### src/rtl/adc_fifo_pkg.sv
// Shared types for the ADC capture FIFO: default widths, the stored sample word
// and the fill-state encoding.
package adc_fifo_pkg;

    localparam int ADC_DATA_W = 12;
    localparam int ADC_TAG_W  = 4;

    typedef struct packed {
        logic [ADC_TAG_W-1:0]  tag;
        logic [ADC_DATA_W-1:0] data;
    } adc_sample_t;

    typedef enum logic [1:0] {
        EMPTY   = 2'd0,
        PARTIAL = 2'd1,
        FULL    = 2'd2
    } fill_state_e;

endpackage

### src/rtl/adc_sample_fifo_if.sv
// Valid/ready read stream from the capture FIFO to the FIR filter.
// The master side is the FIFO, the slave side is the consumer.
interface adc_sample_fifo_if
    import adc_fifo_pkg::*;
#(
    parameter int DATA_W = ADC_DATA_W,
    parameter int TAG_W  = ADC_TAG_W
);
    logic              rd_valid_out;
    logic              rd_ready_in;
    logic [DATA_W-1:0] rd_data_out;
    logic [TAG_W-1:0]  rd_tag_out;

    modport master (
        output rd_valid_out,
        output rd_data_out,
        output rd_tag_out,
        input  rd_ready_in
    );

    modport slave (
        input  rd_valid_out,
        input  rd_data_out,
        input  rd_tag_out,
        output rd_ready_in
    );
endinterface

### src/rtl/adc_fifo_mem.sv
// DEPTH-entry sample store: one synchronous write port and one asynchronous
// read port so the head word falls through without a read cycle.
module adc_fifo_mem
    import adc_fifo_pkg::*;
#(
    parameter int DEPTH = 16,
    parameter int AW    = $clog2(DEPTH)
) (
    input  logic          i_clk,
    input  logic          i_we,
    input  logic [AW-1:0] i_waddr,
    input  adc_sample_t   i_wdata,
    input  logic [AW-1:0] i_raddr,
    output adc_sample_t   o_rdata
);

    adc_sample_t r_mem [DEPTH];

    always_ff @(posedge i_clk) begin
        if (i_we) begin
            r_mem[i_waddr] <= i_wdata;
        end
    end

    assign o_rdata = r_mem[i_raddr];

endmodule

### src/rtl/adc_sample_fifo.sv
// ADC capture FIFO: edge-detects end-of-conversion, stores {seq, data} in a FWFT
// FIFO, flags full/overflow and a fill-level interrupt. ADC_FIFO_OVF_CNT_EN adds ovf_cnt_out.
module adc_sample_fifo
    import adc_fifo_pkg::*;
#(
    parameter int DATA_W = ADC_DATA_W,
    parameter int TAG_W  = ADC_TAG_W,
    parameter int DEPTH  = 16,
    parameter int CNT_W  = $clog2(DEPTH) + 1
) (
    input  logic              clk_in,
    input  logic              rst_in,
    input  logic              eoc_in,
    input  logic [DATA_W-1:0] adc_data_in,
    input  logic [TAG_W-1:0]  seq_in,
    input  logic              clr_in,
    input  logic [CNT_W-1:0]  thresh_in,
    adc_sample_fifo_if.master rd_if,
    output logic              full_out,
    output logic              empty_out,
    output logic [CNT_W-1:0]  level_out,
    output logic              thresh_irq_out,
    output logic              ovf_out
`ifdef ADC_FIFO_OVF_CNT_EN
    ,
    output logic [7:0]        ovf_cnt_out
`endif
);

    localparam int AW = $clog2(DEPTH);

    logic             r_eoc_q;
    logic [AW-1:0]    r_wr_ptr;
    logic [AW-1:0]    r_rd_ptr;
    logic [CNT_W-1:0] r_count;
    logic [CNT_W-1:0] w_count_next;
    fill_state_e      r_state;
    fill_state_e      w_state_next;
    logic             r_irq;
    logic             r_ovf;
    logic             w_wr_req;
    logic             w_pop;
    logic             w_wr_acc;
    logic             w_drop;
    logic             w_empty;
    logic             w_full;
    adc_sample_t      w_wr_sample;
    adc_sample_t      w_rd_sample;

    assign w_empty  = (r_state == EMPTY);
    assign w_full   = (r_state == FULL);
    assign w_wr_req = eoc_in & ~r_eoc_q;
    assign w_pop    = ~w_empty & rd_if.rd_ready_in;
    // A pop in the same cycle frees the slot, so a write while full is still accepted.
    assign w_wr_acc = w_wr_req & ~clr_in & (~w_full | w_pop);
    assign w_drop   = w_wr_req & ~clr_in & w_full & ~w_pop;

    assign w_wr_sample.tag  = seq_in;
    assign w_wr_sample.data = adc_data_in;

    adc_fifo_mem #(
        .DEPTH (DEPTH),
        .AW    (AW)
    ) u_mem (
        .i_clk   (clk_in),
        .i_we    (w_wr_acc),
        .i_waddr (r_wr_ptr),
        .i_wdata (w_wr_sample),
        .i_raddr (r_rd_ptr),
        .o_rdata (w_rd_sample)
    );

    always_comb begin
        w_count_next = r_count;
        if (clr_in) begin
            w_count_next = '0;
        end else if (w_wr_acc && !w_pop) begin
            w_count_next = r_count + CNT_W'(1);
        end else if (!w_wr_acc && w_pop) begin
            w_count_next = r_count - CNT_W'(1);
        end
    end

    always_comb begin
        w_state_next = r_state;
        unique case (r_state)
            EMPTY: begin
                if (w_wr_acc) w_state_next = PARTIAL;
            end
            PARTIAL: begin
                if (w_count_next == CNT_W'(DEPTH)) w_state_next = FULL;
                else if (w_count_next == '0)       w_state_next = EMPTY;
            end
            FULL: begin
                if (w_pop && !w_wr_acc) w_state_next = PARTIAL;
            end
            default: w_state_next = EMPTY;
        endcase
        if (clr_in) w_state_next = EMPTY;
    end

    always_ff @(posedge clk_in or posedge rst_in) begin
        if (rst_in) begin
            r_state <= EMPTY;
        end else begin
            r_state <= w_state_next;
        end
    end

    always_ff @(posedge clk_in or posedge rst_in) begin
        if (rst_in) begin
            r_eoc_q  <= 1'b0;
            r_wr_ptr <= '0;
            r_rd_ptr <= '0;
            r_count  <= '0;
            r_irq    <= 1'b0;
            r_ovf    <= 1'b0;
        end else begin
            r_eoc_q <= eoc_in;
            r_count <= w_count_next;
            r_irq   <= (thresh_in != '0) && (w_count_next >= thresh_in);
            if (clr_in) begin
                r_wr_ptr <= '0;
                r_rd_ptr <= '0;
                r_ovf    <= 1'b0;
            end else begin
                if (w_wr_acc) r_wr_ptr <= r_wr_ptr + AW'(1);
                if (w_pop)    r_rd_ptr <= r_rd_ptr + AW'(1);
                if (w_drop)   r_ovf    <= 1'b1;
            end
        end
    end

`ifdef ADC_FIFO_OVF_CNT_EN
    logic [7:0] r_ovf_cnt;

    always_ff @(posedge clk_in or posedge rst_in) begin
        if (rst_in) begin
            r_ovf_cnt <= '0;
        end else if (clr_in) begin
            r_ovf_cnt <= '0;
        end else if (w_drop && (r_ovf_cnt != 8'hFF)) begin
            r_ovf_cnt <= r_ovf_cnt + 8'd1;
        end
    end

    assign ovf_cnt_out = r_ovf_cnt;
`endif

    // Head word is forced to zero while empty so stale array contents never leak out.
    assign rd_if.rd_valid_out = ~w_empty;
    assign rd_if.rd_data_out  = w_empty ? '0 : w_rd_sample.data;
    assign rd_if.rd_tag_out   = w_empty ? '0 : w_rd_sample.tag;

    assign full_out       = w_full;
    assign empty_out      = w_empty;
    assign level_out      = r_count;
    assign thresh_irq_out = r_irq;
    assign ovf_out        = r_ovf;

endmodule

### src/flat_wrapper.sv
// flat-port wrapper written by rule: the top's interface ports become plain ports
module adc_sample_fifo_flat import adc_fifo_pkg::*;
#(
    parameter int DATA_W = ADC_DATA_W,
    parameter int TAG_W  = ADC_TAG_W,
    parameter int DEPTH  = 16,
    parameter int CNT_W  = $clog2(DEPTH) + 1
)
  (clk_in, rst_in, eoc_in, adc_data_in, seq_in, clr_in, thresh_in, full_out, empty_out, level_out, thresh_irq_out, ovf_out, rd_if_rd_valid_out, rd_if_rd_data_out, rd_if_rd_tag_out, rd_if_rd_ready_in);
  adc_sample_fifo_if #(.DATA_W(DATA_W), .TAG_W(TAG_W)) rd_if_i ();
  input  logic clk_in;
  input  logic rst_in;
  input  logic eoc_in;
  input  logic [DATA_W-1:0] adc_data_in;
  input  logic [TAG_W-1:0] seq_in;
  input  logic clr_in;
  input  logic [CNT_W-1:0] thresh_in;
  output logic full_out;
  output logic empty_out;
  output logic [CNT_W-1:0] level_out;
  output logic thresh_irq_out;
  output logic ovf_out;
  output wire logic [$bits(rd_if_i.rd_valid_out)-1:0] rd_if_rd_valid_out;
  output wire logic [$bits(rd_if_i.rd_data_out)-1:0] rd_if_rd_data_out;
  output wire logic [$bits(rd_if_i.rd_tag_out)-1:0] rd_if_rd_tag_out;
  input wire logic [$bits(rd_if_i.rd_ready_in)-1:0] rd_if_rd_ready_in;
  assign rd_if_rd_valid_out = rd_if_i.rd_valid_out;
  assign rd_if_rd_data_out = rd_if_i.rd_data_out;
  assign rd_if_rd_tag_out = rd_if_i.rd_tag_out;
  assign rd_if_i.rd_ready_in = rd_if_rd_ready_in;
  adc_sample_fifo #(.DATA_W(DATA_W), .TAG_W(TAG_W), .DEPTH(DEPTH), .CNT_W(CNT_W)) u_core (.clk_in(clk_in), .rst_in(rst_in), .eoc_in(eoc_in), .adc_data_in(adc_data_in), .seq_in(seq_in), .clr_in(clr_in), .thresh_in(thresh_in), .rd_if(rd_if_i), .full_out(full_out), .empty_out(empty_out), .level_out(level_out), .thresh_irq_out(thresh_irq_out), .ovf_out(ovf_out));
endmodule
### config.mk
export PLATFORM = ihp-sg13g2
export DESIGN_NAME = adc_sample_fifo_flat
export DESIGN_NICKNAME = d
export VERILOG_FILES = /design/src/rtl/adc_fifo_pkg.sv /design/src/rtl/adc_sample_fifo_if.sv /design/src/rtl/adc_fifo_mem.sv /design/src/rtl/adc_sample_fifo.sv /design/src/flat_wrapper.sv
export SDC_FILE = /design/constraint.sdc
export NUM_CORES = 1
export LEC_CHECK = 0
export BUFFER_PORTS_ARGS = -buffer_cell sg13g2_buf_1
export CAP_MARGIN = 0
export CORE_MARGIN = 35
export CORE_UTILIZATION = 55
export CTS_CLUSTER_DIAMETER = 40
export DETAILED_ROUTE_END_ITERATION = 8
export PLACE_DENSITY = 0.75
export REMOVE_ABC_BUFFERS = 1
export SYNTH_ARGS = -nofsm -noshare
export SYNTH_HDL_FRONTEND = slang
export SYNTH_HIERARCHICAL = 1
export SYNTH_SLANG_ARGS = --single-unit
### constraint.sdc
create_clock -name clk_in -period 2.8 [get_ports clk_in]
set_input_delay 0.56 -clock clk_in [delete_from_list [all_inputs] [get_ports clk_in]]
set_output_delay 0.56 -clock clk_in [all_outputs]
set_load 0.1 [all_outputs]
==> impl_metrics.csv, run 1 <==
group,metric,value,unit
final_layout,stdcell_area,29300,µm²
timing,timing.slew.headroom,76.8,%
final_layout,syn_to_final_growth,21.6,%
detailed_routing,viasPerCell,5.90,
logic_synthesis,synthTopCellsByArea,"dfrbpq_1, mux2_1, mux4_1",
global_route,grt_max_degree,9,
logic_synthesis,yosys.area.top_type,"dfrbpq_1",
floorplanning,die_h,279,µm
timing,finClkSkew,0.00757,ns
power_and_ir_drop,p_per_area,387,nW/µm²
power_and_ir_drop,p_sw_share,16.4,%
hold_path,min-delay-start,"u_core/ovf_out",
worst_setup_path,r2r-end,"u_core/u_mem/r_mem[4][13]",
logic_synthesis,ys_types,38,
logic_synthesis,synth-seq-cells,274,
final_layout,diodes,0,
timing,setup_violations,0,
detailed_routing,routed_wl,42700,µm
clock_tree,cts_buffer_depth,3,
clock_tree,clockRootBuffer,"buf_8",
logic_synthesis,synth_xor_area_share,0.722,%
worst_setup_path,critical_path_class,"flop to primary output",
final_layout,final_layout_size_suffix_gt1_share,12.1,%
detailed_routing,first_pass_iters,4,
floorplanning,rows,54,
power_and_ir_drop,clkPwrFrac,45.9,%
logic_synthesis,synth_warnings,5,
floorplanning,core,42700,µm²
power_and_ir_drop,p_int,0.00949,W
final_layout,nets,1329,
floorplanning,dieArea,78100,µm²
detailed_routing,drt_iter0_markers,407,
power_and_ir_drop,switching_power,0.00186,W
placed_design,place_area,25900,µm²
hold_path,worstHoldEndpoint,"u_core/ovf_out",
logic_synthesis,ys_seq_area_share,55.7,%
worst_setup_path,cp.arrival,2.04,ns
clock_tree,ctsResizeCount,0,
logic_synthesis,synth_area,24100,µm²
worst_setup_path,end_kind,"primary output",
outcome,outcome,"complete, no violations",
clock_tree,clock-sinks,274,
placed_design,io_buffers,51,
final_layout,postLayoutCoreUtil,68.7,%
logic_synthesis,synth_compound_area_share,2.43,%
global_route,first_global_vias,8694,
floorplanning,die_x,279,µm
timing,fmax,385,MHz
clock_tree,h-tree-depth,3,
hold_path,holdCritPathClass,"flop to flop",
detailed_routing,wl_metal4,1090,µm
timing,whs,0.279,ns
timing,worst_pin_slew,0.583,ns
worst_setup_path,r2r_slack,0.68,ns
power_and_ir_drop,seq_power_share,49.2,%
logic_synthesis,synth.avg_cell_area,26.7,µm²
timing,period_minus_slack,2.60,ns
placed_design,globalplace.congestion,0.481,
worst_setup_path,crit_start,"u_core/r_rd_ptr[2]",
worst_setup_path,reg2reg_from,"u_core/r_eoc_q",
logic_synthesis,synthMuxAreaShare,29.8,%
timing,rsz0062_at_grt,"no",
global_route,grt.overflow.total,0,
logic_synthesis,yosys.area.top_type_share,55.7,%
placed_design,dp_hpwl,30900,µm
hold_path,min_path_cells,2,
power_and_ir_drop,p_leak,1070,nW
clock_tree,clock_latency,0.33,ns
global_route,antenna_found_initial,0,
clock_tree,post_cts.repair.setup_buffers,0,
floorplanning,tapCellCount,0,
worst_setup_path,required,2.24,ns
detailed_routing,drc,0,
clock_tree,clk_pin_slew,0.02,ns
logic_synthesis,synth-simple-area-share,5.05,%
detailed_routing,drt-metal2-wl,21900,µm
power_and_ir_drop,ir_drop,5.56,mV
worst_setup_path,critPathMaxStageDelay,0.43,ns
run,cap_violations,0,
worst_setup_path,cp_slowest_cell,"buf_1",
detailed_routing,wl_metal3,19700,µm
global_route,grt_pass1_wl,64700,µm
floorplanning,io_pins,52,
global_route,grtUsageTotal,7.20,%
clock_tree,hold_buffers,0,
timing,slew_viol_final,0,
power_and_ir_drop,p_comb_share,4.9,%
logic_synthesis,synth_comb_area_leader,"multiplexers",
worst_setup_path,reg2regPathDepth,6,
timing,hold_viol,0,
worst_setup_path,crit_chain,"buf_1 > mux4_1 > a22oi_1 > nand2_1 > nor2b_1 > buf_2",
clock_tree,cts_buffers,64,
worst_setup_path,cp-start-kind,"flop",
logic_synthesis,synthCells,903,
detailed_routing,postRouteAntennaNets,0,
detailed_routing,vias,7923,
floorplanning,initial_core_util,56.5,%
timing,period_share,92.8,%
worst_setup_path,path_max_fanout,8,
clock_tree,cts_tree,"done",
detailed_routing,wl_per_cell,31.8,µm
timing,drv_fanout,0,
final_layout,fillers,1770,
[cells in the mapped netlist, drive strengths merged]
cell	instances
nand3b	3
and3	2
nor2	35
nand4	3
buf	94
mux2	260
inv	10
xnor2	5
mux4	64
or4	2
xor2	7
and4	2
nand3	8
a21oi	7
a21o	2
tiehi	1
nand2	21
nand2b	9
dfrbpq	274
nor4	6
o21ai	8
and2	6
a22oi	36
a221oi	2
nor3	14
nor2b	22
[cell usage in the layout, fill, tap and decap left out, drive strengths merged, types with 21 or more instances in the layout]
master,Yosys,final
nand2,21,21
a22oi,36,36
mux4,64,64
inv,10,35
nor2,35,35
tiehi,1,256
mux2,260,260
dfrbpq,274,274
nor2b,22,22
buf,94,253
[power by group through the flow]
stage | clock, W | sequential (W) | combinational, W
CTS | 0.00523 | 0.00559 | 0.000546
floorplan | 0 | 0.00563 | 0.000398
global route | 0.00540 | 0.00560 | 0.000595
global placement | 0 | 0.00563 | 0.000536
detailed placement | 0 | 0.00563 | 0.000543
finish | 0.00522 | 0.00559 | 0.000551
[cell families (layout without fill, tap and decap cells)]
| kind of cell | count (synthesis) | in the layout |
|---|---|---|
| muxes | 324 | 324 |
| DFF | 274 | 274 |
| and+or+nand+nor | 133 | 133 |
| buffers and inverters | 104 | 288 |
| AOI/OAI and AO/OA | 55 | 55 |
| xor gates and xnor gates | 12 | 12 |
| other | 1 | 256 |
[how the worst max path moves through the flow]
| stage | end | slack, ns | cells after the start |
|---|---|---|---|
| after global routing | rd_if_rd_tag_out[2] | 0.04 | 6 |
| final | rd_if_rd_data_out[10] | 0.20 | 6 |
| after global placement | u_core/u_mem/r_mem[4][13] | 0.31 | 7 |
| after detailed placement | u_core/u_mem/r_mem[4][5] | 0.22 | 7 |
| after floorplan | rd_if_rd_data_out[10] | -0.68 | 4 |
| after CTS | rd_if_rd_data_out[10] | 0.17 | 6 |
[flip-flops by register name, summed over array words and instances, names as in the netlist]
register	flops
u_core/u_mem/r_mem	256
u_core/r_wr_ptr	4
u_core/thresh_irq_out	1
u_core/r_rd_ptr	4
u_core/ovf_out	1
u_core/r_eoc_q	1
u_core/r_state	2
u_core/level_out	5
[worst max-delay path, delay by kind of cell (launching register included)]
kind / cells / cell delay, ns
flip-flops: 1 / 0.38
multiplexers: 1 / 0.34
AO/OA/AOI/OAI: 1 / 0.15
AND/OR/NAND/NOR: 2 / 0.20
buffers and inverters: 2 / 0.62
[layout make-up]
cell class	count	area, µm²	share of cell area (%)
Timing Repair Buffer	173	1380	4.72
Tie cell	256	1860	6.33
Clock buffer	80	3240	11.0
Inverter	10	70.8	0.241
Sequential cell	274	13400	45.8
Clock inverter	25	194	0.662
Multi-Input combinational cell	524	9160	31.2
[metal layers]
| metal | track usage [%] | vias to the layer above |
|---|---|---|
| Metal2 | 17.4 | 3610 |
| Metal5 | 0 | - |
| Metal1 | - | 4173 |
| Metal4 | 0.0110 | 2 |
| Metal3 | 11.9 | 138 |
[stage by stage]
step | power [W] | setup TNS [ns] | setup WS, ns | std cells
detailed placement | 0.00617 | 0 | 0.222 | 1237
finish | 0.0114 | 0 | 0.201 | 1342
global placement | 0.00616 | 0 | 0.307 | 1237
floorplan | 0.00603 | -10.73 | -0.676 | 1064
CTS | 0.0114 | 0 | 0.166 | 1342
global route | 0.0116 | 0 | 0.0433 | 1342
Note: power is estimated with default switching activity, not from simulation.
==> inputs of run 2 (changes only) <==
CORE_MARGIN = not set   (was 35)
==> run 2 against run 1 <==
Critical path depth up 3. Power shrank 0.43%. Die area decreased by 23%. Largest cell class unchanged. Flip-flop and latch count unchanged. Final cell count rose by 0.22%. Worst hold slack better by 0.018 ns. Combinational power hardly changed. Utilization is 1.2 points lower. Register-to-register slack gained 0.05 ns. Critical endpoint is now rd_if_rd_data_out[2].
==> impl_metrics.csv, run 2 (same netlist as run 1, synthesis figures left out) <==
group,metric,value,unit
clock_tree,ctsResizeCount,0,
timing,slew_viol_final,0,
worst_setup_path,end_kind,"primary output",
detailed_routing,routed_wl,40100,µm
final_layout,syn_to_final_growth,21.3,%
placed_design,dp_hpwl,29000,µm
worst_setup_path,critical_path_class,"flop to primary output",
timing,timing.slew.headroom,81.5,%
worst_setup_path,path_max_fanout,8,
detailed_routing,postRouteAntennaNets,0,
detailed_routing,first_pass_iters,4,
worst_setup_path,crit_buf_inv,5,
global_route,grt_pass1_wl,62500,µm
power_and_ir_drop,p_leak,1110,nW
worst_setup_path,crit_family,"buffers and inverters",
worst_setup_path,cpMostUsedCell,"buf_2",
timing,period_share,88.9,%
final_layout,postLayoutCoreUtil,67.4,%
final_layout,diodes,0,
detailed_routing,wl_per_cell,29.8,µm
global_route,first_global_vias,8570,
worst_setup_path,cp.arrival,1.93,ns
timing,rsz0062_at_grt,"no",
clock_tree,h-tree-depth,3,
detailed_routing,drt_iter0_markers,402,
final_layout,largest_reg_flops,256,
timing,setup_ws,0.312,ns
placed_design,globalplace.congestion,0.460,
run,cap_violations,0,
floorplanning,dieArea,59700,µm²
global_route,grt_max_degree,9,
floorplanning,core,43400,µm²
timing,worst_pin_slew,0.464,ns
hold_path,holdCritPathClass,"flop to flop",
final_layout,regMostFlops,"u_core/u_mem/r_mem",
timing,finClkSkew,0.0154,ns
worst_setup_path,critPathMaxStageDelay,0.35,ns
timing,whs,0.297,ns
floorplanning,die_h,244,µm
clock_tree,cts_buffers,63,
power_and_ir_drop,ir_drop,4.64,mV
floorplanning,rows,55,
worst_setup_path,cp-start-kind,"flop",
global_route,grtUsageTotal,9.10,%
worst_setup_path,crit_chain,"buf_2 > buf_4 > buf_2 > buf_1 > mux4_1 > a22oi_1 > nand2_1 > nor2b_1 > buf_2",
floorplanning,initial_core_util,55.6,%
final_layout,nets,1328,
clock_tree,clock-sinks,274,
detailed_routing,vias,7838,
clock_tree,clk_pin_slew,0.02,ns
worst_setup_path,cp_slowest_cell,"dfrbpq_1",
floorplanning,tapCellCount,0,
timing,fmax,402,MHz
clock_tree,cts_buffer_depth,3,
timing,drv_fanout,0,
detailed_routing,drc,0,
clock_tree,post_cts.repair.setup_buffers,0,
clock_tree,hold_buffers,0,
timing,period_minus_slack,2.49,ns
timing,setup_violations,0,
floorplanning,die_x,244,µm
power_and_ir_drop,p_per_area,386,nW/µm²
placed_design,pre_cts_slack,0.338,ns
floorplanning,io_pins,52,
clock_tree,clockRootBuffer,"buf_8",
final_layout,final_layout_size_suffix_gt1_share,11.1,%
worst_setup_path,required,2.24,ns
clock_tree,cts_tree,"done",
outcome,outcome,"complete, no violations",
final_layout,layout_commonest_cell,"dfrbpq_1",
placed_design,io_buffers,51,
final_layout,final_cell_mix,"dfrbpq_1, tiehi, mux2_1",
detailed_routing,viasPerCell,5.83,
timing,hold_viol,0,
global_route,grt.overflow.total,0,
clock_tree,clock_latency,0.33,ns
global_route,antenna_found_initial,0,
[run 2: changes by cell type in the layout (fill, tap and decap cells not counted), sizes merged]
cell,previous run,this run
inv,35,38
[run 2: where the power goes]
group,internal [W],switching [W]
logic,0.000260,0.000288
clock network,0.00368,0.00149
registers,0.00552,0.0000624
[run 2: stage by stage]
| stage | power (W) | cell area, µm² | TNS, ns | std cells |
|---|---|---|---|---|
| floorplan | 0.00603 | 24500 | -10.73 | 1064 |
| global placement | 0.00615 | 25900 | 0 | 1237 |
| detailed placement | 0.00616 | 25900 | 0 | 1237 |
| CTS | 0.0113 | 29300 | 0 | 1345 |
| global route | 0.0116 | 29300 | 0 | 1345 |
| finish | 0.0113 | 29300 | 0 | 1345 |
[run 2: worst paths after layout]
path / slack, ns / from / end / cells past startpoint
min: 0.30 / u_core/ovf_out / u_core/ovf_out / 2
min reg2reg: 0.30 / u_core/ovf_out / u_core/ovf_out / 2
min in group asynchronous: 0.54 / rst_in / u_core/ovf_out / 2
max: 0.31 / u_core/r_rd_ptr[2] / rd_if_rd_data_out[2] / 9
max in group asynchronous: 1.96 / rst_in / u_core/r_wr_ptr[3] / 3
max reg2reg: 0.73 / u_core/r_state[0] / u_core/u_mem/r_mem[12][8] / 6
[run 2: per-layer routing]
metal / routed length, µm / track usage, % / vias to the layer above
Metal1: - / - / 4176
Metal5: 21 / 0 / -
Metal2: 21900 / 22.4 / 3553
Metal4: 629 / 0.103 / 6
Metal3: 17500 / 14.6 / 103
[run 2: tightest hold or removal path, stage by stage, from the launching register on]
cell	delay [ns]
dfrbpq_1	0.18
a21oi_1	0.05
nor2_1	0.03
[run 2: cell type report]
type | count | area [µm²]
Clock buffer | 80 | 3220
Clock inverter | 28 | 203
Fill cell | 1859 | 14100
Inverter | 10 | 70.8
Multi-Input combinational cell | 524 | 9160
Sequential cell | 274 | 13400
Tie cell | 256 | 1860
Timing Repair Buffer | 173 | 1340
